This run uses the IHP SG13G2 PDK with a modified .lib file. The gates' delay, capacitance and power values were changed, so the results differ from those of the original IHP SG13G2. The other PDK files (.lef, .gds, wire RC) are unchanged.

==> src/rtl/mat_mul_pkg.sv <==
// Shared types and sizing helpers for the parametrised serial matrix multiplier.
package mat_mul_pkg;

  typedef enum logic [2:0] {
    IDLE,
    LOAD_A,
    LOAD_B,
    COMPUTE,
    DONE
  } mm_state_t;

  localparam logic MM_MAT = 1'b0;
  localparam logic MM_VEC = 1'b1;

  // Accumulator width that holds N full-scale DW x DW products without overflow.
  function automatic int mm_pw(input int dw, input int n);
    return 2 * dw + $clog2(n);
  endfunction

endpackage

==> src/rtl/mac_unit.sv <==
// Single multiply-accumulate: clr loads a*b, en adds a*b; one cycle per operation.
// Result is registered; no flow control, the caller sequences clr/en.
module mac_unit #(
  parameter int DW = 16,
  parameter int PW = 34
) (
  input  logic          clk,
  input  logic          rst_n,
  input  logic          clr,
  input  logic          en,
  input  logic [DW-1:0] a,
  input  logic [DW-1:0] b,
  output logic [PW-1:0] acc
);

  logic [2*DW-1:0] prod;
  logic [PW-1:0]   prod_ext;

  assign prod     = a * b;
  assign prod_ext = PW'(prod);

  always_ff @(posedge clk or negedge rst_n) begin
    if (!rst_n) begin
      acc <= '0;
    end else if (clr) begin
      acc <= prod_ext;
    end else if (en) begin
      acc <= acc + prod_ext;
    end
  end

endmodule

==> src/rtl/mat_mul_param.sv <==
// Serial NxN matrix or vector x matrix multiplier with streamed operands and addressed result readback.
// done follows the last operand by N^3+1 (matrix) or N^2+1 (vector) edges; in_ready is low only while computing.
module mat_mul_param
  import mat_mul_pkg::*;
#(
  parameter int N  = 4,
  parameter int DW = 16,
  parameter int PW = mm_pw(DW, N),
  parameter int AW = $clog2(N*N)
) (
  input  logic          clk,
  input  logic          rst_n,
  input  logic          mode,
  input  logic          in_valid,
  input  logic [DW-1:0] in_data,
  output logic          in_ready,
  output logic          done,
  input  logic [AW-1:0] rd_addr,
  output logic [PW-1:0] rd_data
);

  localparam int IW = $clog2(N);
  localparam int NN = N * N;

  mm_state_t     state;
  logic          mode_q;
  logic [AW-1:0] ld_cnt;
  logic [IW-1:0] i_cnt, j_cnt, k_cnt;
  logic          drain;
  logic          wr_vld;
  logic [AW-1:0] wr_idx;

  logic [DW-1:0] a_mem [NN];
  logic [DW-1:0] b_mem [NN];
  logic [PW-1:0] c_mem [NN];

  logic          xfer;
  logic          start;
  logic [AW-1:0] a_last;
  logic [IW-1:0] i_last;
  logic          mac_act;
  logic          mac_clr;
  logic          mac_en;
  logic [PW-1:0] acc;
  logic          rd_hit;

  assign xfer    = in_valid && in_ready;
  assign start   = xfer && (state == IDLE || state == DONE);
  assign a_last  = (mode_q == MM_VEC) ? AW'(N - 1) : AW'(NN - 1);
  assign i_last  = (mode_q == MM_VEC) ? '0 : '1;
  assign mac_act = (state == COMPUTE) && !drain;
  assign mac_clr = mac_act && (k_cnt == '0);
  assign mac_en  = mac_act && (k_cnt != '0);

  // In vector mode only the first row of results exists.
  assign rd_hit  = (mode_q == MM_MAT) || (rd_addr[AW-1:IW] == '0);

  mac_unit #(
    .DW (DW),
    .PW (PW)
  ) u_mac (
    .clk   (clk),
    .rst_n (rst_n),
    .clr   (mac_clr),
    .en    (mac_en),
    .a     (a_mem[{i_cnt, k_cnt}]),
    .b     (b_mem[{k_cnt, j_cnt}]),
    .acc   (acc)
  );

  always_ff @(posedge clk or negedge rst_n) begin
    if (!rst_n) begin
      state    <= IDLE;
      mode_q   <= MM_MAT;
      ld_cnt   <= '0;
      i_cnt    <= '0;
      j_cnt    <= '0;
      k_cnt    <= '0;
      drain    <= 1'b0;
      wr_vld   <= 1'b0;
      wr_idx   <= '0;
      done     <= 1'b0;
      in_ready <= 1'b1;
    end else begin
      wr_vld <= 1'b0;
      unique case (state)
        IDLE, DONE: begin
          if (xfer) begin
            mode_q <= mode;
            done   <= 1'b0;
            ld_cnt <= AW'(1);
            state  <= LOAD_A;
          end
        end
        LOAD_A: begin
          if (xfer) begin
            if (ld_cnt == a_last) begin
              ld_cnt <= '0;
              state  <= LOAD_B;
            end else begin
              ld_cnt <= ld_cnt + AW'(1);
            end
          end
        end
        LOAD_B: begin
          if (xfer) begin
            if (ld_cnt == AW'(NN - 1)) begin
              ld_cnt   <= '0;
              i_cnt    <= '0;
              j_cnt    <= '0;
              k_cnt    <= '0;
              in_ready <= 1'b0;
              state    <= COMPUTE;
            end else begin
              ld_cnt <= ld_cnt + AW'(1);
            end
          end
        end
        COMPUTE: begin
          if (!drain) begin
            // The accumulator is registered, so each result is written one cycle after its last MAC.
            wr_vld <= (k_cnt == IW'(N - 1));
            wr_idx <= {i_cnt, j_cnt};
            if (k_cnt == IW'(N - 1)) begin
              k_cnt <= '0;
              if (j_cnt == IW'(N - 1)) begin
                j_cnt <= '0;
                if (i_cnt == i_last) begin
                  drain <= 1'b1;
                end else begin
                  i_cnt <= i_cnt + IW'(1);
                end
              end else begin
                j_cnt <= j_cnt + IW'(1);
              end
            end else begin
              k_cnt <= k_cnt + IW'(1);
            end
          end else begin
            drain    <= 1'b0;
            i_cnt    <= '0;
            done     <= 1'b1;
            in_ready <= 1'b1;
            state    <= DONE;
          end
        end
        default: state <= IDLE;
      endcase
    end
  end

  // Operand and result storage is deliberately not reset; reads are gated by done instead.
  always_ff @(posedge clk) begin
    if (start) begin
      a_mem[0] <= in_data;
    end else if (xfer && state == LOAD_A) begin
      a_mem[ld_cnt] <= in_data;
    end
    if (xfer && state == LOAD_B) begin
      b_mem[ld_cnt] <= in_data;
    end
    if (wr_vld) begin
      c_mem[wr_idx] <= acc;
    end
  end

  always_ff @(posedge clk or negedge rst_n) begin
    if (!rst_n) begin
      rd_data <= '0;
    end else if (done && !xfer && rd_hit) begin
      rd_data <= c_mem[rd_addr];
    end else begin
      rd_data <= '0;
    end
  end

endmodule

==> config.mk <==
export PLATFORM = ihp-sg13g2
export DESIGN_NAME = mat_mul_param
export DESIGN_NICKNAME = d
export VERILOG_FILES = /design/src/rtl/mat_mul_pkg.sv /design/src/rtl/mac_unit.sv /design/src/rtl/mat_mul_param.sv
export SDC_FILE = /design/constraint.sdc
export NUM_CORES = 2
export LEC_CHECK = 0
export ABC_AREA = 1
export CORE_MARGIN = 20
export CORE_UTILIZATION = 35
export DETAILED_ROUTE_END_ITERATION = 8
export DONT_BUFFER_PORTS = 1
export LIB_FILES = /design/modified/sg13g2_stdcell_typ_1p20V_25C.lib
export PLACE_DENSITY_LB_ADDON = 0.2
export SLEW_MARGIN = 30
export SYNTH_ARGS = -nofsm -noshare
export SYNTH_HDL_FRONTEND = slang
export SYNTH_SLANG_ARGS = --single-unit
==> constraint.sdc <==
create_clock -name clk -period 4.6 [get_ports clk]
set_clock_uncertainty 0.05 [all_clocks]
set_input_delay 1.15 -clock clk [delete_from_list [all_inputs] [get_ports clk]]
set_output_delay 1.15 -clock clk [all_outputs]
set_load 0.005 [all_outputs]
==> ihp-sg13g2_excerpts/config.mk <==
# Some lines of ihp-sg13g2/config.mk
# A value set with ?= is a default, which the design's own settings replace.
export DONT_USE_CELLS += \
sg13g2_lgcp_1 \
sg13g2_sighold \
sg13g2_slgcp_1 \
sg13g2_dfrbp_2
export CORE_MARGIN ?= 17.5
export PLACE_DENSITY ?= 0.65
export MIN_ROUTING_LAYER    ?= Metal2
export MAX_ROUTING_LAYER    ?= Metal5
==> ihp-sg13g2_excerpts/tech.lef <==
# Some lines of ihp-sg13g2/lef/sg13g2_tech.lef
LAYER Metal2
  TYPE ROUTING ;
  DIRECTION VERTICAL ;
  PITCH 0.48 ;
  WIDTH 0.20 ;
END Metal2
LAYER Metal3
  TYPE ROUTING ;
  DIRECTION HORIZONTAL ;
  PITCH 0.42 ;
  WIDTH 0.20 ;
END Metal3
LAYER Metal4
  TYPE ROUTING ;
  DIRECTION VERTICAL ;
  PITCH 0.48 ;
  WIDTH 0.20 ;
END Metal4
LAYER Metal5
  TYPE ROUTING ;
  DIRECTION HORIZONTAL ;
  PITCH 0.42 ;
  WIDTH 0.20 ;
END Metal5
# Some lines of ihp-sg13g2/lef/sg13g2_stdcell.lef
SITE CoreSite
  CLASS CORE ;
  SIZE 0.48 BY 3.78 ;
END CoreSite
==> ihp-sg13g2_excerpts/setRC.tcl <==
# Some lines of ihp-sg13g2/setRC.tcl
# kohm/um and pF/um, for estimates until the routed wires are extracted.
set_layer_rc -layer Metal2 -resistance 2.53519E-03 -capacitance 1.69121E-04
set_layer_rc -layer Metal3 -resistance 1.54329E-03 -capacitance 1.82832E-04
set_layer_rc -layer Metal4 -resistance 6.31424E-04 -capacitance 1.66454E-04
set_layer_rc -layer Metal5 -resistance 6.84051E-04 -capacitance 8.57431E-05
set_wire_rc -signal -resistance 2.07259E-03 -capacitance 1.73072E-04
set_wire_rc -clock -resistance 2.48603E-03 -capacitance 1.44812E-04
==> ihp-sg13g2_excerpts/modified/cells.lib <==
/* modified .lib: these are not the original PDK's values */
/* Excerpt of the modified library that the flow read. It holds, for a selection of cell families,
   the type with the most total area after synthesis. It also covers part of the worst setup path
   after synthesis. Some of that path's arcs have their delay table, with only the index points near
   the path's slews and loads. Where several tables fit an arc's edges, the slowest sets its delay;
   tables that set no delay on this path are left out. Further tables are examples, with their first
   few index points only. Everything else is left out. */
/* /design/modified/sg13g2_stdcell_typ_1p20V_25C.lib (modified) */
library (sg13g2_stdcell_typ_1p20V_25C) {
  delay_model : table_lookup;
  capacitive_load_unit (1,pf);
  leakage_power_unit : "1pW";
  time_unit : "1ns";
  voltage_unit : "1V";
  nom_voltage : 1.2;
  power_lut_template (POWER_7x7ds1) {
    variable_1 : input_transition_time;
    variable_2 : total_output_net_capacitance;
  }
  lu_table_template (TIMING_DELAY_7x7ds1) {
    variable_1 : input_net_transition;
    variable_2 : total_output_net_capacitance;
  }
  power_lut_template (passive_POWER_7x1ds1) {
    variable_1 : input_transition_time;
  }
  cell (sg13g2_a21oi_1) {
    area : 9.072;
    cell_leakage_power : 105.319;
    pin (Y) {
      direction : "output";
      function : "!((A1*A2)+B1)";
      timing () {
        related_pin : "A1";
        timing_sense : negative_unate;
        timing_type : combinational;
        cell_rise (TIMING_DELAY_7x7ds1) {
          index_1 ("0.0186, 0.0966");
          index_2 ("0.001, 0.0234, 0.039");
          values ( \
            "0.0473793, 0.18049, 0.271423", \
            "0.0733743, 0.213274, 0.304635" \
          );
        }
      }
    }
    pin (A1) {
      direction : "input";
      capacitance : 0.00313448;
      rise_capacitance : 0.00310536;
      fall_capacitance : 0.0031636;
    }
    pin (A2) {
      direction : "input";
      capacitance : 0.00317147;
      rise_capacitance : 0.00321965;
      fall_capacitance : 0.00312329;
    }
    pin (B1) {
      direction : "input";
      capacitance : 0.00299342;
      rise_capacitance : 0.00306675;
      fall_capacitance : 0.0029201;
    }
  }
  cell (sg13g2_and2_1) {
    area : 9.072;
    cell_leakage_power : 130.73;
    pin (X) {
      direction : "output";
      function : "(A*B)";
      timing () {
        related_pin : "A";
        timing_sense : positive_unate;
        timing_type : combinational;
        cell_rise (TIMING_DELAY_7x7ds1) {
          index_1 ("0.0186, 0.0966");
          index_2 ("0.001, 0.0234");
          values ( \
            "0.0556899, 0.113469", \
            "0.0827292, 0.141326" \
          );
        }
      }
    }
    pin (A) {
      direction : "input";
      capacitance : 0.00284767;
      rise_capacitance : 0.00284969;
      fall_capacitance : 0.00284563;
    }
    pin (B) {
      direction : "input";
      capacitance : 0.00284045;
      rise_capacitance : 0.00290024;
      fall_capacitance : 0.00278067;
    }
  }
  cell (sg13g2_buf_1) {
    area : 7.2576;
    cell_leakage_power : 84.9441;
    pin (X) {
      direction : "output";
      function : "A";
    }
    pin (A) {
      direction : "input";
      capacitance : 0.00230866;
      rise_capacitance : 0.00233858;
      fall_capacitance : 0.00227873;
    }
  }
  cell (sg13g2_buf_16) {
    area : 45.36;
    pin (X) {
      direction : "output";
      function : "A";
      timing () {
        related_pin : "A";
        timing_sense : positive_unate;
        timing_type : combinational;
        cell_rise (TIMING_DELAY_7x7ds1) {
          index_1 ("0.0186, 0.0966");
          index_2 ("0.001, 0.3744");
          values ( \
            "0.0341415, 0.0792646", \
            "0.0571021, 0.102953" \
          );
        }
      }
    }
    pin (A) {
      direction : "input";
      capacitance : 0.0173909;
      rise_capacitance : 0.0176825;
      fall_capacitance : 0.0170993;
    }
  }
  cell (sg13g2_dfrbpq_1) {
    area : 48.9888;
    cell_leakage_power : 515.621;
    pin (Q) {
      direction : "output";
      function : "IQ";
      timing () {
        related_pin : "CLK";
        timing_sense : non_unate;
        timing_type : rising_edge;
        cell_rise (TIMING_DELAY_7x7ds1) {
          index_1 ("0.0186, 0.0966");
          index_2 ("0.001, 0.0234");
          values ( \
            "0.10004, 0.141796", \
            "0.124085, 0.166209" \
          );
        }
      }
    }
    pin (CLK) {
      direction : "input";
      capacitance : 0.0026312;
      rise_capacitance : 0.00282088;
      fall_capacitance : 0.00240989;
      internal_power () {
        rise_power (passive_POWER_7x1ds1) {
          index_1 ("0.0186, 0.0966");
          values ( \
            "0.00983165, 0.00948784" \
          );
        }
      }
    }
    pin (D) {
      direction : "input";
      capacitance : 0.00134864;
      rise_capacitance : 0.00133905;
      fall_capacitance : 0.00135823;
    }
    pin (RESET_B) {
      direction : "input";
      capacitance : 0.00483233;
      rise_capacitance : 0.00484176;
      fall_capacitance : 0.00482446;
    }
    ff (IQ,IQN) {
      clear : "RESET_B'";
      clocked_on : "CLK";
      next_state : "D";
    }
  }
  cell (sg13g2_inv_1) {
    area : 5.4432;
    cell_leakage_power : 35.2818;
    pin (Y) {
      direction : "output";
      function : "!(A)";
    }
    pin (A) {
      direction : "input";
      capacitance : 0.0026954;
      rise_capacitance : 0.00274405;
      fall_capacitance : 0.00264677;
    }
  }
  cell (sg13g2_inv_4) {
    area : 10.8864;
    pin (Y) {
      direction : "output";
      function : "!(A)";
      timing () {
        related_pin : "A";
        timing_sense : negative_unate;
        timing_type : combinational;
        cell_rise (TIMING_DELAY_7x7ds1) {
          index_1 ("0.0186, 0.0966, 0.174");
          index_2 ("0.001, 0.0936");
          values ( \
            "0.0108615, 0.0548662", \
            "0.0201929, 0.0824356", \
            "0.0246811, 0.104221" \
          );
        }
      }
    }
    pin (A) {
      direction : "input";
      capacitance : 0.0105478;
      rise_capacitance : 0.010737;
      fall_capacitance : 0.0103586;
    }
  }
  cell (sg13g2_nand2_1) {
    area : 7.2576;
    cell_leakage_power : 95.8698;
    pin (Y) {
      direction : "output";
      function : "!(A*B)";
      internal_power () {
        related_pin : "B";
        rise_power (POWER_7x7ds1) {
          index_1 ("0.0186, 0.0966, 0.174");
          index_2 ("0.001, 0.0234, 0.039");
          values ( \
            "0.00195651, 0.00210449, 0.00207974", \
            "0.0018035, 0.00196796, 0.00197317", \
            "0.00192019, 0.0019061, 0.00194332" \
          );
        }
      }
    }
    pin (A) {
      direction : "input";
      capacitance : 0.00308795;
      rise_capacitance : 0.00313257;
      fall_capacitance : 0.00304332;
    }
    pin (B) {
      direction : "input";
      capacitance : 0.00318659;
      rise_capacitance : 0.00331275;
      fall_capacitance : 0.00306041;
    }
  }
  cell (sg13g2_nand3_1) {
    area : 9.072;
    pin (Y) {
      direction : "output";
      function : "!(A*B*C)";
      timing () {
        related_pin : "A";
        timing_sense : negative_unate;
        timing_type : combinational;
        cell_fall (TIMING_DELAY_7x7ds1) {
          index_1 ("0.0186, 0.0966, 0.174");
          index_2 ("0.001, 0.0234");
          values ( \
            "0.0307507, 0.12617", \
            "0.0485944, 0.151957", \
            "0.0599432, 0.17663" \
          );
        }
      }
    }
    pin (A) {
      direction : "input";
      capacitance : 0.00308135;
      rise_capacitance : 0.00311984;
      fall_capacitance : 0.00304287;
    }
    pin (B) {
      direction : "input";
      capacitance : 0.00322015;
      rise_capacitance : 0.00333295;
      fall_capacitance : 0.00310735;
    }
    pin (C) {
      direction : "input";
      capacitance : 0.00318771;
      rise_capacitance : 0.00331727;
      fall_capacitance : 0.00305816;
    }
  }
  cell (sg13g2_nor2_1) {
    area : 7.2576;
    cell_leakage_power : 58.0465;
    pin (Y) {
      direction : "output";
      function : "!(A+B)";
    }
    pin (A) {
      direction : "input";
      capacitance : 0.00246295;
      rise_capacitance : 0.00243987;
      fall_capacitance : 0.00248604;
    }
    pin (B) {
      direction : "input";
      capacitance : 0.00236444;
      rise_capacitance : 0.00242414;
      fall_capacitance : 0.00230473;
    }
  }
  cell (sg13g2_nor2_2) {
    area : 10.8864;
    pin (Y) {
      direction : "output";
      function : "!(A+B)";
      timing () {
        related_pin : "A";
        timing_sense : negative_unate;
        timing_type : combinational;
        cell_fall (TIMING_DELAY_7x7ds1) {
          index_1 ("0.0186, 0.0966, 0.174");
          index_2 ("0.001, 0.0234");
          values ( \
            "0.0193887, 0.0416699", \
            "0.0400897, 0.0754121", \
            "0.0517329, 0.0982262" \
          );
        }
      }
    }
    pin (A) {
      direction : "input";
      capacitance : 0.00470069;
      rise_capacitance : 0.00466366;
      fall_capacitance : 0.00473772;
    }
    pin (B) {
      direction : "input";
      capacitance : 0.0045395;
      rise_capacitance : 0.00465841;
      fall_capacitance : 0.00442058;
    }
  }
  cell (sg13g2_nor2b_2) {
    area : 12.7008;
    pin (Y) {
      direction : "output";
      function : "!(A+!B_N)";
      timing () {
        related_pin : "A";
        timing_sense : negative_unate;
        timing_type : combinational;
        cell_rise (TIMING_DELAY_7x7ds1) {
          index_1 ("0.0186, 0.0966");
          index_2 ("0.001, 0.0468");
          values ( \
            "0.025192, 0.136873", \
            "0.0420703, 0.165839" \
          );
        }
      }
    }
    pin (A) {
      direction : "input";
      capacitance : 0.00459404;
      rise_capacitance : 0.00472066;
      fall_capacitance : 0.00446742;
    }
    pin (B_N) {
      direction : "input";
      capacitance : 0.00217118;
      rise_capacitance : 0.00220727;
      fall_capacitance : 0.0021351;
    }
  }
  cell (sg13g2_o21ai_1) {
    area : 9.072;
    cell_leakage_power : 94.98;
    pin (Y) {
      direction : "output";
      function : "!((A1+A2)*B1)";
      timing () {
        related_pin : "B1";
        timing_sense : negative_unate;
        timing_type : combinational;
        when : "(!A1 * A2)";
        cell_fall (TIMING_DELAY_7x7ds1) {
          index_1 ("0.0186, 0.0966, 0.174");
          index_2 ("0.001, 0.0234, 0.039");
          values ( \
            "0.0287005, 0.117896, 0.178304", \
            "0.0482396, 0.155011, 0.216328", \
            "0.0586151, 0.186739, 0.252215" \
          );
        }
      }
      internal_power () {
        related_pin : "B1";
        rise_power (POWER_7x7ds1) {
          index_1 ("0.0186, 0.0966");
          index_2 ("0.001, 0.0234, 0.039");
          values ( \
            "0.00103568, 0.00134975, 0.00134509", \
            "0.000941892, 0.00120541, 0.00122924" \
          );
        }
      }
    }
    pin (A1) {
      direction : "input";
      capacitance : 0.0034727;
      rise_capacitance : 0.00356811;
      fall_capacitance : 0.00337729;
    }
    pin (A2) {
      direction : "input";
      capacitance : 0.00344082;
      rise_capacitance : 0.00363337;
      fall_capacitance : 0.00324827;
    }
    pin (B1) {
      direction : "input";
      capacitance : 0.00330592;
      rise_capacitance : 0.00339861;
      fall_capacitance : 0.00321323;
    }
  }
  cell (sg13g2_or2_1) {
    area : 9.072;
    cell_leakage_power : 109.15;
    pin (X) {
      direction : "output";
      function : "(A+B)";
      timing () {
        related_pin : "A";
        timing_sense : positive_unate;
        timing_type : combinational;
        cell_rise (TIMING_DELAY_7x7ds1) {
          index_1 ("0.0186, 0.0966");
          index_2 ("0.001, 0.0234");
          values ( \
            "0.0326927, 0.0709578", \
            "0.0542476, 0.0928162" \
          );
        }
      }
    }
    pin (A) {
      direction : "input";
      capacitance : 0.00259219;
      rise_capacitance : 0.00258227;
      fall_capacitance : 0.0026021;
    }
    pin (B) {
      direction : "input";
      capacitance : 0.00241198;
      rise_capacitance : 0.00246641;
      fall_capacitance : 0.00235753;
    }
  }
  cell (sg13g2_tiehi) {
    area : 7.2576;
    cell_leakage_power : 58.0661;
    pin (L_HI) {
      direction : "output";
      function : "1";
    }
  }
  cell (sg13g2_xor2_1) {
    area : 14.5152;
    cell_leakage_power : 171.88;
    pin (X) {
      direction : "output";
      function : "(A^B)";
      timing () {
        related_pin : "A";
        timing_sense : non_unate;
        timing_type : combinational;
        cell_rise (TIMING_DELAY_7x7ds1) {
          index_1 ("0.0186, 0.0966, 0.174");
          index_2 ("0.001, 0.0234, 0.039");
          values ( \
            "0.0546154, 0.17732, 0.261361", \
            "0.0812258, 0.208103, 0.292417", \
            "0.0975105, 0.234016, 0.319036" \
          );
        }
      }
    }
    pin (A) {
      direction : "input";
      capacitance : 0.00689432;
      rise_capacitance : 0.00697638;
      fall_capacitance : 0.00681226;
    }
    pin (B) {
      direction : "input";
      capacitance : 0.00616273;
      rise_capacitance : 0.00626012;
      fall_capacitance : 0.00606534;
    }
  }
}
# results with the modified .lib
Word level (Yosys, flattened, before mapping)
Memory sizes are Yosys's and may differ from the RTL's. Index checks and enable logic that the tools add are counted.

Memories: 3. Memory bits (writable): 1056. Flip-flop bits (word level): 90. Input port bits: 24. Output and inout port bits: 36.

$mul: 1. Mux-type cells: 56. $add $sub $neg: 5. Reduce and logical (&&, ||, !) cells: 32. Bitwise operators: 2. Equality and inequality tests: 20.

Memory list: c_mem (depth 16, width 34, rd ports 1, clocked after Yosys merged registers in 0, wr ports 1, line mat_mul_param.sv:35) `logic [PW-1:0] c_mem [NN];`; a_mem (depth 16, width 16, rd ports 1, clocked after Yosys merged registers in 0, wr ports 1, line mat_mul_param.sv:33) `logic [DW-1:0] a_mem [NN];`; b_mem (depth 16, width 16, rd ports 1, clocked after Yosys merged registers in 0, wr ports 1, line mat_mul_param.sv:34) `logic [DW-1:0] b_mem [NN];`.

Operators by type and width (number): $mux W34 (3); $add A34 B32 Y34 (1); $mul A16 B16 Y32 (1); $mux W4 (7); $mux W2 (12); $mux W1 (20); $mux W3 (6); $mux W16 (1); $reduce_or A16 Y1 (1); $ne A2 B2 Y1 const B (7); $pmux W2 S2 (3); $pmux W3 S4 (1); $pmux W4 S3 (1); $reduce_and A4 Y1 (3); $reduce_and A6 Y1 (2); $logic_and A1 B1 Y1 (9); $reduce_bool A2 Y1 (4); $add A2 B1 Y2 const B (3); $eq A3 B2 Y1 const B (2); $ne A3 B2 Y1 const B (2); $reduce_and A5 Y1 (1); $add A4 B1 Y4 const B (1); $eq A2 B2 Y1 const B (2); $eq A4 B4 Y1 (1); other kinds (16) (22).

Logic depth before layout (Yosys ltp)
Word-level depth: 7. Depth in mapped cells: 77. Mapped depth without buffers: 72.

Modules after synthesis
Synthesis repeated with hierarchy kept, for this count alone.

Cells, all modules: 9186. Area, all modules: 125146.4 µm².

By module, submodules not included: mat_mul_param (cells an instance 6453, area an instance 99773.9 µm², instances 1); mac_unit (cells an instance 2733, area an instance 25372.6 µm², instances 1).

Worst setup path after synthesis
OpenSTA, ideal clock, no wires.

Kind: reg-to-reg. Start: register k_cnt[0]. End: register u_mac.acc[33]. Stages on the path, launching flop included: 55. Path slack: 1.377 ns. Buffers on the path: 10. Arrival: 3.099 ns. Clock period less this slack: 3.223 ns. Data required time: 4.476 ns. Cells stage by stage: dfrbpq_1 > buf_16 > nor2_2 > buf_8 > buf_16 > buf_16 > buf_16 > buf_16 > buf_16 > buf_16 > nand2_2 > o21ai_1 > o21ai_1 > nand3_1 > buf_8 > inv_8 > nor2_2 > nand2_2 > (+19 left out) > nand2_2 > nand2_2 > nand3_1 > nand2_2 > xor2_1 > nand2b_2 > nand2_2 > inv_4 > nand2_2 > nand2_2 > nand3_1 > nand2_2 > nand3_1 > nand3_1 > nand3_1 > nand2_2 > nand2_2 > nor2b_2.

Longest elaborated chain between the ends: 5. Elaborated cells on any way between the ends: 11. Those cells by class: 1 x add/sub; 1 x mul; 2 x mux; 5 x reduce/logical; 2 x memory.

Ends and longest elaborated chain: start: declaration (line mat_mul_param.sv:28) `logic [IW-1:0] i_cnt, j_cnt, k_cnt;`; start signal: assignment (line mat_mul_param.sv:137) `k_cnt <= k_cnt + IW'(1);`; $mem_v2 Z16 W16, on equally long branches; $mul A16 B16 Y32 (line mac_unit.sv:19) `assign prod = a * b;`; $add A34 B32 Y34 (line mac_unit.sv:28) `acc <= acc + prod_ext;`; $mux W34 (line mac_unit.sv:27) `end else if (en) begin`; $mux W34 (line mac_unit.sv:25) `end else if (clr) begin`; end signal: assignment (line mac_unit.sv:26) `acc <= prod_ext;`; end signal: assignment (line mac_unit.sv:28); end: declaration (line mac_unit.sv:13) `output logic [PW-1:0] acc`.

Parallel ways exist; a longest one is shown, timed or not. The select of a mux whose other input is x is not followed. A chain may end at the register's enable or synchronous reset.

Worst setup path in the final report
Same ends and word-level chain as after synthesis.

The excerpt's cells in the synthesized netlist
Cells by type: dfrbpq_1 (number 1146, total area 56141.2 µm²); nand2_1 (number 2577, total area 18702.8 µm²); o21ai_1 (number 1452, total area 13172.5 µm²); nand3_1 (number 776, total area 7039.9 µm²); buf_1 (number 499, total area 3621.5 µm²); nor2_1 (number 465, total area 3374.8 µm²); inv_1 (number 593, total area 3227.8 µm²); buf_16 (number 39, total area 1769.0 µm²); xor2_1 (number 108, total area 1567.6 µm²); a21oi_1 (number 115, total area 1043.3 µm²); nor2_2 (number 93, total area 1012.4 µm²); or2_1 (number 39, total area 353.8 µm²); inv_4 (number 22, total area 239.5 µm²); and2_1 (number 18, total area 163.3 µm²); nor2b_2 (number 6, total area 76.2 µm²); tiehi (number 1, total area 7.3 µm²); types not in the excerpt (23) (number 1141, total area 12867.7 µm²); total (number 9090, total area 124380.7 µm²).

Cell delays on the worst setup path before layout
OpenSTA, ideal clock, no wires.

Kind: reg-to-reg. Clock arrival at the launching flip-flop: 0.0000 ns.

Arc by arc: dfrbpq_1 (arc CLK -> Q, edge in and out rise -> rise, input transition 0.0000 ns, fanout 1, load capacitance 0.0177 pF, arc delay 0.1253 ns, output arrival 0.1253 ns); buf_16 (arc A -> X, edge in and out rise -> rise, input transition 0.0520 ns, fanout 5, load capacitance 0.0660 pF, arc delay 0.0519 ns, output arrival 0.1772 ns); nor2_2 (arc A -> Y, edge in and out rise -> fall, input transition 0.0193 ns, fanout 1, load capacitance 0.0086 pF, arc delay 0.0272 ns, output arrival 0.2044 ns); buf_8 (arc A -> X, edge in and out fall -> fall, input transition 0.0200 ns, fanout 10, load capacitance 0.0500 pF, arc delay 0.0494 ns, output arrival 0.2538 ns); buf_16 (arc A -> X, edge in and out fall -> fall, input transition 0.0208 ns, fanout 10, load capacitance 0.0445 pF, arc delay 0.0439 ns, output arrival 0.2976 ns); buf_16 (arc A -> X, edge in and out fall -> fall, input transition 0.0148 ns, fanout 10, load capacitance 0.0445 pF, arc delay 0.0421 ns, output arrival 0.3398 ns); buf_16 (arc A -> X, edge in and out fall -> fall, input transition 0.0147 ns, fanout 10, load capacitance 0.0532 pF, arc delay 0.0430 ns, output arrival 0.3828 ns); buf_16 (arc A -> X, edge in and out fall -> fall, input transition 0.0157 ns, fanout 10, load capacitance 0.0446 pF, arc delay 0.0424 ns, output arrival 0.4252 ns); buf_16 (arc A -> X, edge in and out fall -> fall, input transition 0.0148 ns, fanout 10, load capacitance 0.0452 pF, arc delay 0.0422 ns, output arrival 0.4674 ns); buf_16 (arc A -> X, edge in and out fall -> fall, input transition 0.0148 ns, fanout 10, load capacitance 0.0448 pF, arc delay 0.0422 ns, output arrival 0.5095 ns); nand2_2 (arc A -> Y, edge in and out fall -> rise, input transition 0.0148 ns, fanout 1, load capacitance 0.0034 pF, arc delay 0.0161 ns, output arrival 0.5256 ns); o21ai_1 (arc B1 -> Y, edge in and out rise -> fall, input transition 0.0149 ns, fanout 1, load capacitance 0.0034 pF, arc delay 0.0372 ns, output arrival 0.5627 ns); (+31 left out); nand2_2 (arc A -> Y, edge in and out rise -> fall, input transition 0.0281 ns, fanout 2, load capacitance 0.0171 pF, arc delay 0.0466 ns, output arrival 2.6701 ns); inv_4 (arc A -> Y, edge in and out fall -> rise, input transition 0.0442 ns, fanout 2, load capacitance 0.0097 pF, arc delay 0.0186 ns, output arrival 2.6887 ns); nand2_2 (arc B -> Y, edge in and out rise -> fall, input transition 0.0145 ns, fanout 1, load capacitance 0.0059 pF, arc delay 0.0300 ns, output arrival 2.7187 ns); nand2_2 (arc A -> Y, edge in and out fall -> rise, input transition 0.0224 ns, fanout 2, load capacitance 0.0059 pF, arc delay 0.0200 ns, output arrival 2.7387 ns); nand3_1 (arc A -> Y, edge in and out rise -> fall, input transition 0.0166 ns, fanout 2, load capacitance 0.0090 pF, arc delay 0.0643 ns, output arrival 2.8030 ns); nand2_2 (arc A -> Y, edge in and out fall -> rise, input transition 0.0685 ns, fanout 2, load capacitance 0.0062 pF, arc delay 0.0292 ns, output arrival 2.8322 ns); nand3_1 (arc A -> Y, edge in and out rise -> fall, input transition 0.0229 ns, fanout 3, load capacitance 0.0091 pF, arc delay 0.0665 ns, output arrival 2.8987 ns); nand3_1 (arc A -> Y, edge in and out fall -> rise, input transition 0.0697 ns, fanout 3, load capacitance 0.0094 pF, arc delay 0.0487 ns, output arrival 2.9474 ns); nand3_1 (arc A -> Y, edge in and out rise -> fall, input transition 0.0422 ns, fanout 2, load capacitance 0.0089 pF, arc delay 0.0708 ns, output arrival 3.0182 ns); nand2_2 (arc A -> Y, edge in and out fall -> rise, input transition 0.0698 ns, fanout 1, load capacitance 0.0061 pF, arc delay 0.0292 ns, output arrival 3.0474 ns); nand2_2 (arc A -> Y, edge in and out rise -> fall, input transition 0.0228 ns, fanout 1, load capacitance 0.0045 pF, arc delay 0.0256 ns, output arrival 3.0730 ns); nor2b_2 (arc A -> Y, edge in and out fall -> rise, input transition 0.0189 ns, fanout 1, load capacitance 0.0013 pF, arc delay 0.0261 ns, output arrival 3.0991 ns).

Arrival: 3.0991 ns. Data required time: 4.4758 ns. Path slack: 1.3768 ns.

# results with the modified .lib
==> metrics <==
crit start category flop; CORE AREA 0.3513 mm^2; pin count of the biggest net entering global routing 138; max capacitance violation total 0; final antenna-violating net count 0; Metal3 wire len 123,800 um; proportion of layout cells with a drive suffix above 1 6.696%; Synth Warn # 1; TritonCTS clock tree done; vias in the first global route 59,520; Tapcells 0; worst-case headroom to the max-slew limit 72.75%; Slew Limit Fails 0; total CTS buffers 193; Largest stage delay, worst path 220 ps; cell row count 156; register area share after synthesis 45.14%; Area growth syn-to-layout 11.88%; crit-path max FO 8; die height 636.1 um; number of top-level pins 60; drt pass-1 iters 5; Iter 0 DRT Violations 2,551; status complete, but fails checks; Post-Synthesis Cell Area 0.1244 mm^2; Leakage Power 13,700 nW; commonest cells after routing, fill and taps aside 2,577 x nand2_1, 1,452 x o21ai_1, 1,146 x dfrbpq_1, 1,056 x tiehi, 776 x nand3_1; PwrDens 148.9 mW/mm^2; WL/cell 26.24 um; Synth cell types 39; Total Wirelength 273,500 um; Power Total 20.72 mW; gpl congestion 0.4625; critical path's slowest cell nor2_2; Mapped Cells 9,090; r2r setup slk 490 ps; Sink Count 1,146; Placed Cells 10,210; Worst path most repeated cell nand2_2; clock root buffer master buf_16; clock buffer depth 4; mean area per synthesized cell 13.68 um^2; min-delay src c_mem[7][2]$_DFFE_PP_; CP arrival 4260 ps; commonest non-fill, non-tap cell in the layout nand2_1; max-fanout violation count 1; Total Neg Setup Slack 0 ps; Max VDD drop 14.33 mV; Worst Hold Class reg -> reg; DR vias 59,670; Metal4 WL 6512 um; first-pass GRT wire length 412,600 um; period utilisation layout 89.32%; post_cts resized 0; #FFs+latches synth 1,146; final setup vio count 0; All-Layer GR Usage 8.506%; grt ovf 0; Clock Pin Slew Worst Setup and Hold Paths 20 ps; hpwl dp 210,000 um; worst hold slack 137.3 ps; Crit. End Element flop; worst hold stages 2; Setup Crit Path Kind reg -> reg; WHS Endpoint c_mem[7][2]$_DFFE_PP_; critical register-to-register path startpoint k_cnt[0]$_DFFE_PN0P_; fmax 243.4 MHz; Die ar. 0.4047 mm^2; failing checks max-fanout violations; Port Buffer Count 0; H-tree Lvls 5; Starting Density 35.41%; Final Hold Fails 0; # nets final 10,430; Residual DRC 0; worst r2r path cells 63; Metal2 WL 143,100 um; Most used DFF post-synth dfrbpq_1; antenna violations before repair 3; reg2reg end u_mac.acc[33]$_DFFE_PN0P_; Req. time, crit path 4750 ps; worst slew pin tran 683.2 ps; vias per cell 5.724; RSZ-0062 raised after global routing false; Tmin final 4109 ps; Worst-Skew Late Latency 280 ps; final non-filler cell total 10,430; die width 636.1 um
## cells by family (layout without fill, tap and decap cells)
| group | count (synthesis) | after routing | share of synthesized area (%) |
|---|---|---|---|
| buffers and inverters | 1334 | 1613 | 9.448 |
| xor gates and xnor gates | 177 | 177 | 2.066 |
| DFF | 1146 | 1146 | 45.14 |
| AOI/OAI and AO/OA | 1608 | 1608 | 11.86 |
| other | 1 | 1057 | 0.005835 |
| and+or+nand+nor | 4824 | 4824 | 31.48 |
## per-stage QoR
stage	util (%)	setup WS (ps)	instance area (um^2)
floorplan	-	1377	132000
global placement	36.90	406.0	129600
detailed placement	36.90	327.7	129600
CTS	39.60	489.4	139100
global route	39.62	95.38	139200
finish	39.62	491.3	139200
## power by group
group | total [mW] | switching (mW) | internal, mW
registers | 12.1 | 0.00413 | 12.1
logic | 0.408 | 0.331 | 0.0762
clock network | 8.24 | 3.26 | 4.97
total | 20.7 | 3.59 | 17.1
## registers in the layout, summed over array words and instances (netlist names), 2 cells and up
name,cells
c_mem,544
a_mem,256
b_mem,256
rd_data,34
u_mac.acc,34
ld_cnt,4
wr_idx,4
state,3
i_cnt,2
j_cnt,2
k_cnt,2
## per-layer routing
metal | track usage, % | share of wire [%] | up-vias
Metal1 | - | - | 31410
Metal2 | 20.19 | 52 | 27320
Metal3 | 14.30 | 45 | 939
Metal4 | 0.03726 | 2.4 | 6
Metal5 | 0 | 0.0058 | -
## critical path, delay by kind of cell (launching register included)
family | cells | cell delay (ps)
AOI/OAI and AO/OA | 2 | 240
buffers and inverters | 8 | 670
DFF | 1 | 150
and+or+nand+nor | 53 | 2930
## worst max path at each step
| stage | from | end | slack (ps) | depth (start not counted) |
|---|---|---|---|---|
| after floorplan | k_cnt[0]$_DFFE_PN0P_ | u_mac.acc[33]$_DFFE_PN0P_ | 1380 | 54 |
| after global placement | k_cnt[1]$_DFFE_PN0P_ | u_mac.acc[33]$_DFFE_PN0P_ | 410 | 58 |
| after detailed placement | k_cnt[0]$_DFFE_PN0P_ | u_mac.acc[33]$_DFFE_PN0P_ | 330 | 62 |
| after CTS | k_cnt[0]$_DFFE_PN0P_ | u_mac.acc[33]$_DFFE_PN0P_ | 490 | 62 |
| after global routing | k_cnt[1]$_DFFE_PN0P_ | u_mac.acc[33]$_DFFE_PN0P_ | 100 | 54 |
| final | k_cnt[0]$_DFFE_PN0P_ | u_mac.acc[33]$_DFFE_PN0P_ | 490 | 63 |
## final cells by class
| type | count | area (um^2) |
|---|---|---|
| inverters | 661 | 3926 |
| diodes | 1 | 5.443 |
| multi-input cells | 6609 | 56480 |
| tie cells | 1056 | 7664 |
| flip-flops and latches | 1146 | 56140 |
| repair buffers | 741 | 5441 |
| clock inverters | 2 | 18.14 |
| clock buffers | 209 | 9480 |
| fillers | 22480 | 212100 |
## timing repair
item,4_1_cts,5_1_grt
endpoints found under the hold margin,0,0
endpoints found under the setup margin,0,1
setup buffers,0,3
hold buffers,0,0
## cells in the mapped netlist, types with 11 or more instances
library cell / n / area, um^2
a21o_1: 31 / 393.7
a21oi_1: 115 / 1043
and2_1: 18 / 163.3
buf_1: 499 / 3622
buf_16: 39 / 1769
buf_2: 26 / 235.9
buf_4: 41 / 595.1
buf_8: 68 / 1604
dfrbpq_1: 1146 / 56140
inv_1: 593 / 3228
inv_2: 39 / 283.0
inv_4: 22 / 239.5
nand2_1: 2577 / 18700
nand2_2: 266 / 2896
nand2b_1: 442 / 4010
nand2b_2: 16 / 232.2
nand3_1: 776 / 7040
nand3b_1: 24 / 304.8
nand4_1: 11 / 119.8
nor2_1: 465 / 3375
nor2_2: 93 / 1012
nor2b_1: 32 / 290.3
nor3_1: 44 / 399.2
o21ai_1: 1452 / 13170
or2_1: 39 / 353.8
xnor2_1: 69 / 1002
xor2_1: 108 / 1568
(Power assumes the default switching activity.)
